File: src/rtl/sync_updown_counter.sv
// Fully synchronous modulo-MODULUS up/down counter with parallel load, terminal-count and wrap outputs.
// Define COUNTER_SATURATE_EN to build a saturating variant (holds at the ends, wrap tied low).
module sync_updown_counter #(
  parameter int unsigned WIDTH   = 4,
  parameter int unsigned MODULUS = 16
) (
  input  logic             clk,
  input  logic             reset,
  input  logic             en,
  input  logic             up_dn,
  input  logic             load,
  input  logic [WIDTH-1:0] load_val,
  output logic [WIDTH-1:0] count,
  output logic             tc,
  output logic             wrap
);

  localparam logic [WIDTH-1:0] MAX_VAL = WIDTH'(MODULUS - 1);
  localparam logic [WIDTH-1:0] ONE     = WIDTH'(1);

  logic             at_max;
  logic             at_zero;
  logic             at_end;
  logic [WIDTH-1:0] count_next;
  logic             wrap_next;

  assign at_max  = (count == MAX_VAL);
  assign at_zero = (count == '0);
  assign at_end  = up_dn ? at_max : at_zero;

  // tc flags the step about to cross the end of the range; a pending load suppresses it
  assign tc = en & ~load & at_end;

  always_comb begin
    count_next = count;
    wrap_next  = 1'b0;
    if (load) begin
      count_next = (load_val > MAX_VAL) ? MAX_VAL : load_val;
    end else if (en) begin
`ifdef COUNTER_SATURATE_EN
      if (!at_end) begin
        count_next = up_dn ? (count + ONE) : (count - ONE);
      end
`else
      if (at_end) begin
        count_next = up_dn ? '0 : MAX_VAL;
        wrap_next  = 1'b1;
      end else begin
        count_next = up_dn ? (count + ONE) : (count - ONE);
      end
`endif
    end
  end

  always_ff @(posedge clk) begin
    if (reset) begin
      count <= '0;
      wrap  <= 1'b0;
    end else begin
      count <= count_next;
      wrap  <= wrap_next;
    end
  end

endmodule

File: config.mk
export PLATFORM = ihp-sg13g2
export DESIGN_NAME = sync_updown_counter
export DESIGN_NICKNAME = d
export VERILOG_FILES = /design/src/rtl/sync_updown_counter.sv
export SDC_FILE = /design/constraint.sdc
export NUM_CORES = 1
export LEC_CHECK = 0
export BUFFER_PORTS_ARGS = -buffer_cell sg13g2_buf_4
export CORE_AREA = 18 18 81 84
export CTS_CLUSTER_SIZE = 7
export DETAILED_ROUTE_END_ITERATION = 16
export DIE_AREA = 0 0 99 102
export GPL_TIMING_DRIVEN = 1
export PLACE_DENSITY = 0.39
export REMOVE_ABC_BUFFERS = 1
export SYNTH_ARGS = -nofsm -noshare
export SYNTH_HDL_FRONTEND = slang
export SYNTH_SLANG_ARGS = --single-unit
File: constraint.sdc
create_clock -name clk -period 2.7 [get_ports clk]
set_clock_uncertainty 0.15 [all_clocks]
set_input_delay 0.54 -clock clk [delete_from_list [all_inputs] [get_ports clk]]
set_output_delay 0.54 -clock clk [all_outputs]
set_load 0.02 [all_outputs]
File: ihp-sg13g2_excerpts/config.mk
# From ihp-sg13g2/config.mk (excerpt)
# The design's config.mk overrides what is set with ?=.
export DONT_USE_CELLS += \
sg13g2_lgcp_1 \
sg13g2_sighold \
sg13g2_slgcp_1 \
sg13g2_dfrbp_2
export IO_PLACER_V ?= Metal2
export IO_PLACER_H ?= Metal3
export CORE_MARGIN ?= 17.5
export PLACE_DENSITY ?= 0.65
export MIN_ROUTING_LAYER    ?= Metal2
export MAX_ROUTING_LAYER    ?= Metal5
File: ihp-sg13g2_excerpts/tech.lef
# From ihp-sg13g2/lef/sg13g2_tech.lef (excerpt)
LAYER Metal2
  TYPE ROUTING ;
  DIRECTION VERTICAL ;
  PITCH 0.48 ;
  WIDTH 0.20 ;
END Metal2
LAYER Metal3
  TYPE ROUTING ;
  DIRECTION HORIZONTAL ;
  PITCH 0.42 ;
  WIDTH 0.20 ;
END Metal3
LAYER Metal4
  TYPE ROUTING ;
  DIRECTION VERTICAL ;
  PITCH 0.48 ;
  WIDTH 0.20 ;
END Metal4
LAYER Metal5
  TYPE ROUTING ;
  DIRECTION HORIZONTAL ;
  PITCH 0.42 ;
  WIDTH 0.20 ;
END Metal5
# From ihp-sg13g2/lef/sg13g2_stdcell.lef (excerpt)
SITE CoreSite
  CLASS CORE ;
  SIZE 0.48 BY 3.78 ;
END CoreSite
File: ihp-sg13g2_excerpts/setRC.tcl
# From ihp-sg13g2/setRC.tcl (excerpt)
# kohm/um and pF/um, for estimates until the routed wires are extracted.
set_layer_rc -layer Metal2 -resistance 2.53519E-03 -capacitance 1.69121E-04
set_layer_rc -layer Metal3 -resistance 1.54329E-03 -capacitance 1.82832E-04
set_layer_rc -layer Metal4 -resistance 6.31424E-04 -capacitance 1.66454E-04
set_layer_rc -layer Metal5 -resistance 6.84051E-04 -capacitance 8.57431E-05
set_wire_rc -signal -resistance 2.07259E-03 -capacitance 1.73072E-04
set_wire_rc -clock -resistance 2.48603E-03 -capacitance 1.44812E-04
File: ihp-sg13g2_excerpts/cells.lib
/* Excerpt of the cell library that the flow read, with its values unchanged. Cells: for some kinds
   of gate, the type with the most instances after synthesis of run 1. It also covers part of the
   worst setup path after layout of run 1. Some of that path's arcs have their delay table, with
   only the index points near the path's slews and loads. Where several tables fit an arc's edges,
   the slowest sets its delay; tables that set no delay on this path are left out. Other cells,
   attributes and tables are omitted. */
/* ihp-sg13g2/lib/sg13g2_stdcell_typ_1p20V_25C.lib */
library (sg13g2_stdcell_typ_1p20V_25C) {
  delay_model : table_lookup;
  capacitive_load_unit (1,pf);
  leakage_power_unit : "1pW";
  time_unit : "1ns";
  voltage_unit : "1V";
  input_threshold_pct_fall : 50;
  input_threshold_pct_rise : 50;
  nom_temperature : 25;
  nom_voltage : 1.2;
  output_threshold_pct_fall : 50;
  output_threshold_pct_rise : 50;
  slew_lower_threshold_pct_fall : 20;
  slew_lower_threshold_pct_rise : 20;
  slew_upper_threshold_pct_fall : 80;
  slew_upper_threshold_pct_rise : 80;
  operating_conditions (sg13g2_stdcell_typ_1p20V_25C) {
    process : 1;
    temperature : 25;
    voltage : 1.2;
  }
  lu_table_template (TIMING_DELAY_7x7ds1) {
    variable_1 : input_net_transition;
    variable_2 : total_output_net_capacitance;
  }
  cell (sg13g2_a22oi_1) {
    area : 10.8486;
    pin (Y) {
      direction : "output";
      function : "!((A1*A2)+(B1*B2))";
      timing () {
        related_pin : "A2";
        timing_sense : negative_unate;
        timing_type : combinational;
        when : "(A1 * B1)";
        cell_fall (TIMING_DELAY_7x7ds1) {
          index_1 ("0.0186, 0.0966");
          index_2 ("0.001, 0.0234");
          values ( \
            "0.0483823, 0.143352", \
            "0.0785711, 0.180684" \
          );
        }
      }
    }
    pin (A1) {
      direction : "input";
      capacitance : 0.00310361;
      rise_capacitance : 0.00308057;
      fall_capacitance : 0.00312665;
    }
    pin (A2) {
      direction : "input";
      capacitance : 0.00309569;
      rise_capacitance : 0.00314706;
      fall_capacitance : 0.00304433;
    }
    pin (B1) {
      direction : "input";
      capacitance : 0.00303787;
      rise_capacitance : 0.00317505;
      fall_capacitance : 0.0029007;
    }
    pin (B2) {
      direction : "input";
      capacitance : 0.00301539;
      rise_capacitance : 0.00307879;
      fall_capacitance : 0.002952;
    }
  }
  cell (sg13g2_and4_1) {
    area : 14.5152;
    pin (X) {
      direction : "output";
      function : "(A*B*C*D)";
      timing () {
        related_pin : "D";
        timing_sense : positive_unate;
        timing_type : combinational;
        cell_rise (TIMING_DELAY_7x7ds1) {
          index_1 ("0.0186, 0.0966");
          index_2 ("0.001, 0.0234, 0.039");
          values ( \
            "0.139669, 0.222515, 0.268042", \
            "0.167619, 0.250848, 0.296248" \
          );
        }
      }
    }
    pin (A) {
      direction : "input";
      capacitance : 0.00236977;
      rise_capacitance : 0.0023564;
      fall_capacitance : 0.00238314;
    }
    pin (B) {
      direction : "input";
      capacitance : 0.00249579;
      rise_capacitance : 0.00253026;
      fall_capacitance : 0.00246131;
    }
    pin (C) {
      direction : "input";
      capacitance : 0.00249119;
      rise_capacitance : 0.00253497;
      fall_capacitance : 0.00244741;
    }
    pin (D) {
      direction : "input";
      capacitance : 0.00249915;
      rise_capacitance : 0.00255237;
      fall_capacitance : 0.00244592;
    }
  }
  cell (sg13g2_dfrbpq_1) {
    area : 48.9888;
    cell_leakage_power : 510.516;
    pin (Q) {
      direction : "output";
      function : "IQ";
    }
    pin (CLK) {
      direction : "input";
      capacitance : 0.00276968;
      rise_capacitance : 0.00296935;
      fall_capacitance : 0.00253673;
    }
    pin (D) {
      direction : "input";
      capacitance : 0.00141962;
      rise_capacitance : 0.00140953;
      fall_capacitance : 0.00142972;
    }
    pin (RESET_B) {
      direction : "input";
      capacitance : 0.00508666;
      rise_capacitance : 0.00509659;
      fall_capacitance : 0.00507838;
    }
    ff (IQ,IQN) {
      clear : "RESET_B'";
      clocked_on : "CLK";
      next_state : "D";
    }
  }
  cell (sg13g2_inv_1) {
    area : 5.4432;
    cell_leakage_power : 63.0032;
    pin (Y) {
      direction : "output";
      function : "!(A)";
    }
    pin (A) {
      direction : "input";
      capacitance : 0.00286745;
      rise_capacitance : 0.0029192;
      fall_capacitance : 0.00281571;
    }
  }
  cell (sg13g2_nand2b_1) {
    area : 9.072;
    pin (Y) {
      direction : "output";
      function : "!(!A_N*B)";
      timing () {
        related_pin : "A_N";
        timing_sense : positive_unate;
        timing_type : combinational;
        cell_fall (TIMING_DELAY_7x7ds1) {
          index_1 ("0.0186, 0.0966, 0.174");
          index_2 ("0.001, 0.0234, 0.039");
          values ( \
            "0.0626503, 0.158686, 0.222765", \
            "0.0948581, 0.191487, 0.25572", \
            "0.11484, 0.211766, 0.276001" \
          );
        }
      }
    }
    pin (A_N) {
      direction : "input";
      capacitance : 0.00224218;
      rise_capacitance : 0.0022721;
      fall_capacitance : 0.00221226;
    }
    pin (B) {
      direction : "input";
      capacitance : 0.00302537;
      rise_capacitance : 0.00314371;
      fall_capacitance : 0.00290704;
    }
  }
  cell (sg13g2_nor2_1) {
    area : 7.2576;
    cell_leakage_power : 82.9235;
    pin (Y) {
      direction : "output";
      function : "!(A+B)";
      timing () {
        related_pin : "B";
        timing_sense : negative_unate;
        timing_type : combinational;
        cell_rise (TIMING_DELAY_7x7ds1) {
          index_1 ("0.0186, 0.0966, 0.174");
          index_2 ("0.001, 0.0234, 0.039");
          values ( \
            "0.0354437, 0.167884, 0.257977", \
            "0.0583183, 0.203188, 0.293381", \
            "0.0706742, 0.236449, 0.327929" \
          );
        }
      }
    }
    pin (A) {
      direction : "input";
      capacitance : 0.00304068;
      rise_capacitance : 0.00301218;
      fall_capacitance : 0.00306918;
    }
    pin (B) {
      direction : "input";
      capacitance : 0.00291906;
      rise_capacitance : 0.00299277;
      fall_capacitance : 0.00284534;
    }
  }
  cell (sg13g2_o21ai_1) {
    area : 9.072;
    cell_leakage_power : 126.64;
    pin (Y) {
      direction : "output";
      function : "!((A1+A2)*B1)";
    }
    pin (A1) {
      direction : "input";
      capacitance : 0.00337155;
      rise_capacitance : 0.00346418;
      fall_capacitance : 0.00327892;
    }
    pin (A2) {
      direction : "input";
      capacitance : 0.0033406;
      rise_capacitance : 0.00352754;
      fall_capacitance : 0.00315366;
    }
    pin (B1) {
      direction : "input";
      capacitance : 0.00320963;
      rise_capacitance : 0.00329962;
      fall_capacitance : 0.00311964;
    }
  }
}
Word-level counts from Yosys, hierarchy flattened
Cells that the tools add are included.
{"block": "word_totals", "regBits": 5, "elab_cells": 19, "inputBits": 9}
{"block": "classes", "mux": 7, "eq_ne": 1, "reduce_logical": 3, "bitwise": 4, "n_addsub": 2}
{"operator": "two-way mux 4 bit", "n": 5}
{"operator": "adder 4 x 1 -> 4 bit (second input constant)", "n": 1}
{"operator": "== test 4 bit (second input constant)", "n": 1}
{"operator": "logical NOT 4 bit", "n": 1}
{"operator": "subtractor 4 x 1 -> 4 bit (second input constant)", "n": 1}
{"operator": "OR reduction 3 bit", "n": 1}
{"operator": "AND 1 bit", "n": 2}
{"operator": "two-way mux 1 bit", "n": 2}
{"operator": "inverter 1 bit", "n": 2}
{"operator": "nonzero test 2 bit", "n": 1}

Longest topological paths before layout
Gate-level depths: netlist of run 1.
{"block": "depth", "depth_word": 5, "ltp_mapped": 5, "ltp_nobuf": 4}

Least setup slack after synthesis of run 1
No wires, ideal clock.
{"block": "synth_timing", "path_kind": "in2out", "from": "input port up_dn", "to": "output port tc", "arrival_time_ns": 1.017, "n_path_buf": 0, "cell_stages": 4, "setup_slack_ns": 0.993, "required_time_ns": 2.010, "path_cell_list": "and4_1 a22oi_1 nand2b_1 nor2_1"}
{"block": "synth_between", "elab_chain_len": 2}
{"element": "start, declared", "line_no": "10", "rtl": "input logic up_dn,"}
{"element": "two-way mux 1 bit", "line_no": "29", "rtl": "assign at_end = up_dn ? at_max : at_zero;"}
{"element": "AND 1 bit", "line_no": "32", "rtl": "assign tc = en & ~load & at_end;"}
{"element": "end, declared", "line_no": "14", "rtl": "output logic tc,"}
Every way passes these cells.

Worst setup path after layout of run 1
Ends and elaborated chain as after synthesis.

Cells and area after synthesis of run 1, for the excerpt's cell types
{"lib_cell": "o21ai_1", "n": 6, "area_um2": 54.4}
{"lib_cell": "nor2_1", "n": 6, "area_um2": 43.5}
{"lib_cell": "dfrbpq_1", "n": 5, "area_um2": 244.9}
{"lib_cell": "inv_1", "n": 5, "area_um2": 27.2}
{"lib_cell": "a22oi_1", "n": 2, "area_um2": 21.7}
{"lib_cell": "nand2b_1", "n": 2, "area_um2": 18.1}
{"lib_cell": "and4_1", "n": 1, "area_um2": 14.5}
{"lib_cell": "other types (12)", "n": 22, "area_um2": 235.9}
{"lib_cell": "total", "n": 49, "area_um2": 660.4}

Worst setup path after layout of run 1, arc by arc
Loads are pin plus wire capacitance. Wire resistance can move a delay away from a plain table lookup.
{"block": "layout_path_start", "path_kind": "in2out", "port_arrival_ns": 0.5400}
{"lib_cell": "buf_4", "arc": "A -> X", "edge_in_out": "rise -> rise", "input_wire_delay_ns": 0.0000, "input_slew_ns": 0.0001, "load_cap_pF": 0.0323, "cell_delay_ns": 0.0862, "t_out_ns": 0.6262}
{"lib_cell": "and4_1", "arc": "D -> X", "edge_in_out": "rise -> rise", "input_wire_delay_ns": 0.0005, "input_slew_ns": 0.0466, "load_cap_pF": 0.0073, "cell_delay_ns": 0.1732, "t_out_ns": 0.7998}
{"lib_cell": "a22oi_1", "arc": "A2 -> Y", "edge_in_out": "rise -> fall", "input_wire_delay_ns": 0.0001, "input_slew_ns": 0.0547, "load_cap_pF": 0.0050, "cell_delay_ns": 0.0798, "t_out_ns": 0.8798}
{"lib_cell": "nand2b_1", "arc": "A_N -> Y", "edge_in_out": "fall -> fall", "input_wire_delay_ns": 0.0001, "input_slew_ns": 0.0689, "load_cap_pF": 0.0067, "cell_delay_ns": 0.1079, "t_out_ns": 0.9878}
{"lib_cell": "nor2_1", "arc": "B -> Y", "edge_in_out": "fall -> rise", "input_wire_delay_ns": 0.0000, "input_slew_ns": 0.0534, "load_cap_pF": 0.0043, "cell_delay_ns": 0.0660, "t_out_ns": 1.0538}
{"lib_cell": "buf_4", "arc": "A -> X", "edge_in_out": "rise -> rise", "input_wire_delay_ns": 0.0000, "input_slew_ns": 0.0585, "load_cap_pF": 0.0238, "cell_delay_ns": 0.1108, "t_out_ns": 1.1647}
{"block": "layout_path_end", "arrival_time_ns": 1.1651, "required_time_ns": 2.0100, "setup_slack_ns": 0.8449}

==> results by group, run 1 <==
Outcome
  – Result of the run: complete, no violations

Finish
  – Number of non-filler instances in the completed layout: 71
  – Footprint of the flip-flops and latches: 245 µm²
  – Area of the multi-input gates: 357 µm²
  – FILL cells: 297
  – Total number of nets in the final design: 81
  – Inserted Diodes: 0
  – Share of cells above drive strength 1: 0.239
  – Syn-to-layout area delta: 37.6%

Placed design
  – Placer congestion estimate: 0.508
  – Cell Count Post-Placement: 67
  – Quantity of I/O buffers inserted on ports: 14
  – Hpwl dp: 1260 µm

Detailed routing
  – Routed Metal4 length: 0 µm
  – Metal2 wire length: 796 µm
  – Detailed-route vias per instance: 5.07
  – DR WL Metal3: 685 µm
  – WL/cell: 20.9 µm
  – DRT iter0 DRCs: 39
  – Antenna Nets Post-Route: 0
  – Number of iterations in the first detailed-routing pass: 2
  – Final WL: 1480 µm
  – Routed vias: 360
  – DRC errors left: 0

Clock network
  – CTS tree: built
  – Number of buffers inserted to repair setup after CTS: 0
  – CTS HTree Levels: 1
  – Number of gates resized after cts: 0
  – Clock Root Buffer: sg13g2_buf_2
  – Clock insertion delay at the later pin of the skew report: 0.15 ns
  – Clock buffer depth: 2
  – Hold_buf cts: 0
  – Clock transition at the registers of the reported paths: 0.04 ns
  – Number of buffers created by CTS: 3
  – Number of clock sinks: 5

Pwr
  – VDD IR max: 1.65 mV
  – PD cells: 209 mW/mm²
  – Leakage power: 196 nW

Floorplan
  – Total Die Area: 0.0101 mm²
  – Width of the chip: 99 µm
  – Initial cell density of the core: 0.165
  – Core ar.: 0.00401 mm²
  – Num tapcells: 0
  – Num rows: 17
  – IO Pins: 15
  – Die height: 102 µm

Min path
  – Hold Path Class: register to register

Worst setup path
  – Data required time at the worst endpoint: 2.01 ns
  – Critical Path Start Type: input port
  – Max Fanout on Critical Path: 8
  – Type of the worst setup path: input port to output pin
  – Setup crit end kind: output pin
  – Critical Path AT: 1.17 ns

Logic synthesis
  – Cells taking the most area after synthesis: sg13g2_dfrbpq_1 (37%), sg13g2_o21ai_1 (8.2%), sg13g2_nor2_1 (6.6%)
  – Library cells used by synthesis: 19
  – Post-synth design cell area: 660 µm²
  – Top cells by count, synth: sg13g2_nor2_1 (6), sg13g2_o21ai_1 (6), sg13g2_dfrbpq_1 (5), sg13g2_inv_1 (5), sg13g2_a21oi_1 (4)
  – Largest area contributor in the synthesized netlist: sg13g2_dfrbpq_1
  – Post-Synthesis Cells: 49
  – Prevailing post-synth register cell: sg13g2_dfrbpq_1
  – Yosys top cell area share: 0.371
  – FF+latch count, synth: 5
  – Mean instance size in the synthesized netlist: 13.5 µm²
  – Ys Warns: 1
  – Post-synthesis sequential area ratio: 0.371

Timing
  – Share of the clock period used by the worst path: 0.687
  – Setup-violating endpoint count in the final report: 0
  – Actual transition at the worst max-transition pin: 0.130 ns
  – RSZ-0062 raised after global routing: false
  – Total Neg Setup Slack: 0 ns
  – Fin crit period: 1.86 ns
  – Final slew viol count: 0
  – Maximum clock frequency: 0.539 GHz
  – Normalized max-slew margin: 0.948
  – Pins over their fanout limit: 0
  – Final number of hold-violating endpoints: 0

Global route
  – First-pass GRT wire length: 2470 µm
  – Maximum number of pins on one net before global-route repair: 9
  – Number of global-route vias before repair: 417
  – Overall Global Routing Usage: 0.0235
  – Initial antenna violation count: 0
  – Remaining global-route overflow: 0

Flow run
  – Max-capacitance violation count: 0
[final cells by class]
cell class                      count  area share
Clock inverter                      1     0.00599
Multi-Input combinational cell     37       0.393
Sequential cell                     5       0.269
Clock buffer                        3      0.0299
Tie cell                            5      0.0399
Timing Repair Buffer               15       0.232
Inverter                            5      0.0299
[layer usage]
| metal | part of all wire | vias to the layer above | track usage |
|---|---|---|---|
| Metal1 | - | 209 | - |
| Metal2 | 0.54 | 151 | 0.0522 |
| Metal3 | 0.46 | 0 | 0.0424 |
| Metal4 | 0 | 0 | 0 |
| Metal5 | 0 | - | 0 |
[report_power, final]
part	internal [mW]	switching, mW	total (mW)
clock network	0.0229	0.0198	0.0429
registers	0.106	0.00384	0.109
logic	0.0194	0.0186	0.0380
[metrics by stage]
step	power, mW	setup WS [ns]	hold WS, ns	utilization	instance area, µm²
finish	0.190	0.845	0.279	0.227	909
global placement	0.149	0.842	0.259	0.219	876
detailed placement	0.149	0.838	0.265	0.219	876
CTS	0.193	0.838	0.285	0.227	909
global route	0.201	0.785	0.322	0.227	909
floorplan	0.129	0.985	0.298	-	666
[logic make-up after synthesis]
group,after synthesis,share of synthesized area
simple gates,22,0.305
compound gates,12,0.170
buf+inv,6,0.0769
flops,5,0.371
xor+xnor,3,0.0659
other cells,1,0.0110
[cell usage in the layout, fill, tap and decap left out]
master	Yosys	layout
sg13g2_a21oi_1	4	4
sg13g2_dfrbpq_1	5	5
sg13g2_nor2_1	6	6
sg13g2_xnor2_1	2	2
sg13g2_nor3_1	3	3
sg13g2_buf_2	0	3
sg13g2_a22oi_1	2	2
sg13g2_nand2b_1	2	2
sg13g2_and4_1	1	1
sg13g2_nand4_1	1	1
sg13g2_nand3b_1	1	1
sg13g2_and2_1	1	1
sg13g2_nor2b_1	2	2
sg13g2_inv_1	5	6
sg13g2_nand2_1	3	3
sg13g2_xor2_1	1	1
sg13g2_buf_1	0	1
sg13g2_and3_1	2	2
sg13g2_buf_4	0	14
sg13g2_tiehi	1	5
sg13g2_o21ai_1	6	6
[final timing paths]
path / startpoint / to / slack (ns) / cells past startpoint
max: up_dn / tc / 0.84 / 6
min reg2reg: count[0]$_SDFFE_PP0P_ / count[3]$_SDFFE_PP0P_ / 0.28 / 2
max reg2reg: count[0]$_SDFFE_PP0P_ / count[1]$_SDFFE_PP0P_ / 1.63 / 5
min: count[0]$_SDFFE_PP0P_ / count[3]$_SDFFE_PP0P_ / 0.28 / 2
[worst max-delay path, cell delays in order]
cell and delay [ns]:
sg13g2_buf_4 0.09, sg13g2_and4_1 0.17, sg13g2_a22oi_1 0.08, sg13g2_nand2b_1 0.11, sg13g2_nor2_1 0.07, sg13g2_buf_4 0.11
[sequential cells by signal (all words and copies together), names as in the netlist]
name,count
count,4
wrap,1
No activity file was read; power rests on OpenSTA's default activity.
==> run 2: changes to the inputs <==
--- a/config.mk
+++ b/config.mk
@@ -11,7 +11,7 @@
 export DETAILED_ROUTE_END_ITERATION = 16
 export DIE_AREA = 0 0 99 102
 export GPL_TIMING_DRIVEN = 1
-export PLACE_DENSITY = 0.39
+export PLACE_DENSITY = 0.4
 export REMOVE_ABC_BUFFERS = 1
 export SYNTH_ARGS = -nofsm -noshare
 export SYNTH_HDL_FRONTEND = slang
==> constraint.sdc (replaced) <==
create_clock -name clk -period 1.7 [get_ports clk]
set_clock_uncertainty 0.15 [all_clocks]
set_input_delay 0.34 -clock clk [delete_from_list [all_inputs] [get_ports clk]]
set_output_delay 0.34 -clock clk [all_outputs]
set_load 0.02 [all_outputs]
==> run 2 against run 1 <==
Effect of this change:
- register-to-register slack lost 0.99 ns
- total power rose by 58%
- sequential power is 59% higher
- first-iteration DRC count fell by 44%
- utilization unchanged
==> results by group, run 2 (synthesis results as in run 1) <==
Detailed routing
  – Routed Metal4 length: 0 µm (unchanged)
  – DR WL Metal3: 704 µm (was 685 µm)
  – Final WL: 1440 µm (was 1480 µm)
  – DRT iter0 DRCs: 22 (was 39)
  – Metal2 wire length: 736 µm (was 796 µm)
  – Detailed-route vias per instance: 5.10 (was 5.07)
  – Routed vias: 362 (was 360)
  – Number of iterations in the first detailed-routing pass: 3 (was 2)
  – WL/cell: 20.3 µm (was 20.9 µm)
  – DRC errors left: 0 (unchanged)
  – Antenna Nets Post-Route: 0 (unchanged)

Clock network
  – Number of gates resized after cts: 0 (unchanged)
  – Hold_buf cts: 0 (unchanged)
  – CTS HTree Levels: 1 (unchanged)
  – CTS tree: built (unchanged)
  – Clock transition at the registers of the reported paths: 0.04 ns (about the same)
  – Number of buffers inserted to repair setup after CTS: 0 (unchanged)
  – Clock Root Buffer: sg13g2_buf_2 (unchanged)
  – Number of clock sinks: 5 (unchanged)
  – Number of buffers created by CTS: 3 (unchanged)
  – Clock insertion delay at the later pin of the skew report: 0.14 ns (was 0.15 ns)
  – Clock buffer depth: 2 (unchanged)

Global route
  – Maximum number of pins on one net before global-route repair: 9 (unchanged)
  – Remaining global-route overflow: 0 (unchanged)
  – Initial antenna violation count: 0 (unchanged)
  – First-pass GRT wire length: 2340 µm (was 2470 µm)
  – Overall Global Routing Usage: 0.0221 (was 0.0235)
  – Number of global-route vias before repair: 394 (was 417)

Pwr
  – PD cells: 330 mW/mm² (was 209 mW/mm²)
  – VDD IR max: 0.960 mV (was 1.65 mV)
  – Leakage power: 196 nW (unchanged)

Timing
  – Normalized max-slew margin: 0.952 (was 0.948)
  – Share of the clock period used by the worst path: 0.873
  – Setup-violating endpoint count in the final report: 0 (unchanged)
  – Pins over their fanout limit: 0 (unchanged)
  – Fin crit period: 1.48 ns
  – Actual transition at the worst max-transition pin: 0.121 ns (was 0.130 ns)
  – Final slew viol count: 0 (unchanged)
  – Maximum clock frequency: 0.674 GHz
  – RSZ-0062 raised after global routing: false (unchanged)
  – Total Neg Setup Slack: 0 ns (unchanged)
  – Final number of hold-violating endpoints: 0 (unchanged)
  – Post-Route Hold Slack: 0.184 ns (was 0.279 ns)

Worst setup path
  – Slowest-stage cell, CP: sg13g2_and4_1 (unchanged)
  – Max Fanout on Critical Path: 8 (unchanged)
  – Type of the worst setup path: input port to output pin (unchanged)
  – Largest stage delay, worst path: 0.18 ns (was 0.17 ns)
  – Setup crit end kind: output pin (unchanged)
  – Ordered cell list for the critical path: buf_4 > and4_1 > a22oi_1 > nand2b_1 > nor2_1 > buf_4 (unchanged)
  – Data required time at the worst endpoint: 1.21 ns (was 2.01 ns)
  – Most numerous cell on the critical path: sg13g2_buf_4 (unchanged)
  – Critical Path Start Type: input port (unchanged)
  – Critical Path AT: 0.99 ns (was 1.17 ns)

Placed design
  – Placer congestion estimate: 0.529 (was 0.508)
  – Cell Count Post-Placement: 67 (unchanged)
  – Hpwl dp: 1230 µm (was 1260 µm)
  – Cell area reported after detailed placement: 876 µm² (unchanged)
  – Quantity of I/O buffers inserted on ports: 14 (unchanged)

Floorplan
  – Num tapcells: 0 (unchanged)
  – Width of the chip: 99 µm (unchanged)
  – Initial cell density of the core: 0.165 (unchanged)
  – Die height: 102 µm (unchanged)
  – IO Pins: 15 (unchanged)
  – Num rows: 17 (unchanged)
  – Core ar.: 0.00401 mm² (unchanged)
  – Total Die Area: 0.0101 mm² (unchanged)

Outcome
  – Result of the run: complete, no violations (unchanged)

Finish
  – Largest Register: count (unchanged)
  – Inserted Diodes: 0 (unchanged)
  – Total number of nets in the final design: 81 (unchanged)
  – Max FFs per register: 4 (unchanged)
  – Biggest regs: count x4, wrap x1 (unchanged)
  – Layout Utilization: 0.227 (unchanged)
  – Footprint of the flip-flops and latches: 245 µm² (unchanged)
  – Area of the multi-input gates: 357 µm² (unchanged)
  – FILL cells: 297 (unchanged)
  – Syn-to-layout area delta: 37.6% (unchanged)
  – Commonest non-fill, non-tap cells in the layout: sg13g2_buf_4 (14), sg13g2_nor2_1 (6), sg13g2_inv_1 (6), sg13g2_o21ai_1 (6) (unchanged)
  – Most common library cell in the layout ignoring fill and taps: sg13g2_buf_4 (unchanged)
  – Share of cells above drive strength 1: 0.239 (unchanged)
  – Summed area of non-filler cells in the final layout: 909 µm² (unchanged)
  – Number of non-filler instances in the completed layout: 71 (unchanged)

Min path
  – Hold Path Class: input port to register (was register to register)

Flow run
  – Max-capacitance violation count: 0 (unchanged)
[run 2: per-layer routing]
metal | track usage | vias to the layer above | share of wire
Metal5 | 0 | - | 0
Metal4 | 0 | 0 | 0
Metal3 | 0.0427 | 0 | 0.49
Metal2 | 0.0456 | 150 | 0.51
Metal1 | - | 212 | -
[run 2: area by class of cell]
| type | instances | area share |
|---|---|---|
| clock buffers | 3 | 0.0299 |
| clock inverters | 1 | 0.00599 |
| inverters | 5 | 0.0299 |
| multi-input cells | 37 | 0.393 |
| flip-flops and latches | 5 | 0.269 |
| tie cells | 5 | 0.0399 |
| repair buffers | 15 | 0.232 |
[run 2: power by group]
group | internal (mW) | switching (mW)
clock network | 0.0364 | 0.0299
registers | 0.168 | 0.00577
logic | 0.0307 | 0.0293
[run 2: worst paths after layout]
check | start | cells past startpoint | to | slack (ns)
min | reset | 2 | count[1]$_SDFFE_PP0P_ | 0.18
max reg2reg | count[0]$_SDFFE_PP0P_ | 5 | count[1]$_SDFFE_PP0P_ | 0.64
min reg2reg | count[0]$_SDFFE_PP0P_ | 2 | count[3]$_SDFFE_PP0P_ | 0.25
max | up_dn | 6 | tc | 0.22
[run 2: metrics by stage]
| step | total power [mW] | setup WS [ns] |
|---|---|---|
| final | 0.300 | 0.216 |
| after global routing | 0.317 | 0.129 |
| after CTS | 0.305 | 0.207 |
| after detailed placement | 0.236 | 0.211 |
| after global placement | 0.235 | 0.232 |
| after floorplan | 0.205 | 0.385 |
[run 2: critical path, delay by kind of cell]
kind | cells | cell delay [ns]
buffers and inverters | 2 | 0.19
AND/OR/NAND/NOR | 3 | 0.36
AO/OA/AOI/OAI | 1 | 0.09
==> run 3: changes to the inputs <==
--- a/config.mk
+++ b/config.mk
@@ -12,6 +12,7 @@
 export DIE_AREA = 0 0 99 102
 export GPL_TIMING_DRIVEN = 1
 export PLACE_DENSITY = 0.4
+export RECOVER_POWER = 25
 export REMOVE_ABC_BUFFERS = 1
 export SYNTH_ARGS = -nofsm -noshare
 export SYNTH_HDL_FRONTEND = slang
==> run 3 against run 2 <==
Effect of this change:
- worst hold slack improved by 0.0015 ns
- critical path depth did not move
- utilization fell by 0.18 points
==> results by group, run 3 (synthesis results as in run 1) <==
Outcome
  – Result of the run: complete, no violations (unchanged)

Timing
  – Actual transition at the worst max-transition pin: 0.121 ns (unchanged)
  – Final slew viol count: 0 (unchanged)
  – RSZ-0062 raised after global routing: false (unchanged)
  – Setup-violating endpoint count in the final report: 0 (unchanged)
  – Pins over their fanout limit: 0 (unchanged)
  – Maximum clock frequency: 0.674 GHz (about the same)
  – Total Neg Setup Slack: 0 ns (unchanged)
  – Fin crit period: 1.48 ns (about the same)
  – Worst path setup slack after routing: 0.217 ns (was 0.216 ns)
  – Final number of hold-violating endpoints: 0 (unchanged)
  – Share of the clock period used by the worst path: 0.873 (about the same)
  – Normalized max-slew margin: 0.952 (unchanged)

Placed design
  – Cell Count Post-Placement: 67 (unchanged)
  – Hpwl dp: 1230 µm (unchanged)
  – Quantity of I/O buffers inserted on ports: 14 (unchanged)
  – Post-placement worst setup slack: 0.211 ns (unchanged)
  – Cell area reported after detailed placement: 876 µm² (unchanged)
  – Placer congestion estimate: 0.529 (unchanged)

Clock network
  – CTS HTree Levels: 1 (unchanged)
  – CTS tree: built (unchanged)
  – Clock buffer depth: 2 (unchanged)
  – Number of gates resized after cts: 0 (unchanged)
  – Number of buffers created by CTS: 3 (unchanged)
  – Clock Root Buffer: sg13g2_buf_2 (unchanged)
  – Number of buffers inserted to repair setup after CTS: 0 (unchanged)
  – Number of clock sinks: 5 (unchanged)
  – Clock transition at the registers of the reported paths: 0.04 ns (about the same)
  – Hold_buf cts: 0 (unchanged)
  – Clock insertion delay at the later pin of the skew report: 0.14 ns (about the same)

Flow run
  – Max-capacitance violation count: 0 (unchanged)

Pwr
  – Design Power: 300 µW (about the same)
  – VDD IR max: 0.960 mV (about the same)
  – PD cells: 332 mW/mm² (was 330 mW/mm²)
  – Leakage power: 196 nW (about the same)

Global route
  – Maximum number of pins on one net before global-route repair: 9 (unchanged)
  – First-pass GRT wire length: 2340 µm (unchanged)
  – Number of global-route vias before repair: 394 (unchanged)
  – Overall Global Routing Usage: 0.0221 (unchanged)
  – Initial antenna violation count: 0 (unchanged)
  – Remaining global-route overflow: 0 (unchanged)

Detailed routing
  – Detailed-route vias per instance: 5.06 (was 5.10)
  – Antenna Nets Post-Route: 0 (unchanged)
  – Final WL: 1440 µm (about the same)
  – DRT iter0 DRCs: 25 (was 22)
  – WL/cell: 20.2 µm (was 20.3 µm)
  – DRC errors left: 0 (unchanged)
  – Number of iterations in the first detailed-routing pass: 4 (was 3)
  – Routed vias: 359 (was 362)

Finish
  – Total number of nets in the final design: 81 (unchanged)
  – Summed area of non-filler cells in the final layout: 902 µm² (was 909 µm²)
  – Biggest regs: count x4, wrap x1 (unchanged)
  – Most common library cell in the layout ignoring fill and taps: sg13g2_buf_4 (unchanged)
  – Share of cells above drive strength 1: 0.225 (was 0.239)
  – Inserted Diodes: 0 (unchanged)
  – Max FFs per register: 4 (unchanged)
  – Largest Register: count (unchanged)
  – Number of non-filler instances in the completed layout: 71 (unchanged)
  – Syn-to-layout area delta: 36.5% (was 37.6%)
  – Commonest non-fill, non-tap cells in the layout: sg13g2_buf_4 (13), sg13g2_nor2_1 (6), sg13g2_inv_1 (6), sg13g2_o21ai_1 (6) (was sg13g2_buf_4 (14), sg13g2_nor2_1 (6), sg13g2_inv_1 (6), sg13g2_o21ai_1 (6))

Floorplan
  – IO Pins: 15 (unchanged)
  – Width of the chip: 99 µm (unchanged)
  – Core ar.: 0.00401 mm² (unchanged)
  – Num tapcells: 0 (unchanged)
  – Initial cell density of the core: 0.165 (unchanged)
  – Num rows: 17 (unchanged)
  – Total Die Area: 0.0101 mm² (unchanged)
  – Die height: 102 µm (unchanged)

Worst setup path
  – Register-to-register setup slack: 0.63 ns (was 0.64 ns)
  – Setup crit end kind: output pin (unchanged)
  – Critical Path Start Type: input port (unchanged)
  – Data required time at the worst endpoint: 1.21 ns (about the same)
  – Type of the worst setup path: input port to output pin (unchanged)
  – Critical Path AT: 0.99 ns (about the same)
  – Max Fanout on Critical Path: 8 (unchanged)

Min path
  – Hold Path Class: input port to register (unchanged)
## run 3: path summary, 6_finish.rpt
check                                           start                     to  depth (start not counted)
worst min-delay path                            reset  count[1]$_SDFFE_PP0P_                          2
worst max register to register  count[0]$_SDFFE_PP0P_  count[1]$_SDFFE_PP0P_                          5
worst min register to register  count[0]$_SDFFE_PP0P_  count[3]$_SDFFE_PP0P_                          2
worst max-delay path                            up_dn                     tc                          6
## run 3: where the power goes
| group | internal [mW] | switching, mW | total (mW) |
|---|---|---|---|
| clock network | 0.0364 | 0.0298 | 0.0663 |
| registers | 0.168 | 0.00575 | 0.173 |
| logic | 0.0305 | 0.0294 | 0.0599 |
| total | 0.234 | 0.0649 | 0.300 |
## run 3: per-layer routing
layer,vias to the layer above,global-route usage,wire length (µm),part of all wire
Metal1,211,-,-,-
Metal2,148,0.0456,745,0.52
Metal3,0,0.0427,692,0.48
Metal4,0,0,0,0
Metal5,-,0,0,0
## run 3: area by class of cell
type                            count  area (µm²)
Timing Repair Buffer               15         203
Tie cell                            5        36.3
Fill cell                         298        3110
Clock inverter                      1        5.44
Sequential cell                     5         245
Inverter                            5        27.2
Clock buffer                        3        27.2
Multi-Input combinational cell     37         357
## run 3: stage by stage
stage          utilization  hold WS [ns]
3_3_place_gp         0.219         0.250
6_report             0.225         0.186
4_1_cts              0.227         0.179
3_5_place_dp         0.219         0.246
5_1_grt              0.225         0.178
2_1_floorplan            -         0.243
## run 3: critical path: stages
cell,delay [ns]
sg13g2_buf_4,0.08
sg13g2_and4_1,0.18
sg13g2_a22oi_1,0.09
sg13g2_nand2b_1,0.11
sg13g2_nor2_1,0.07
sg13g2_buf_4,0.11
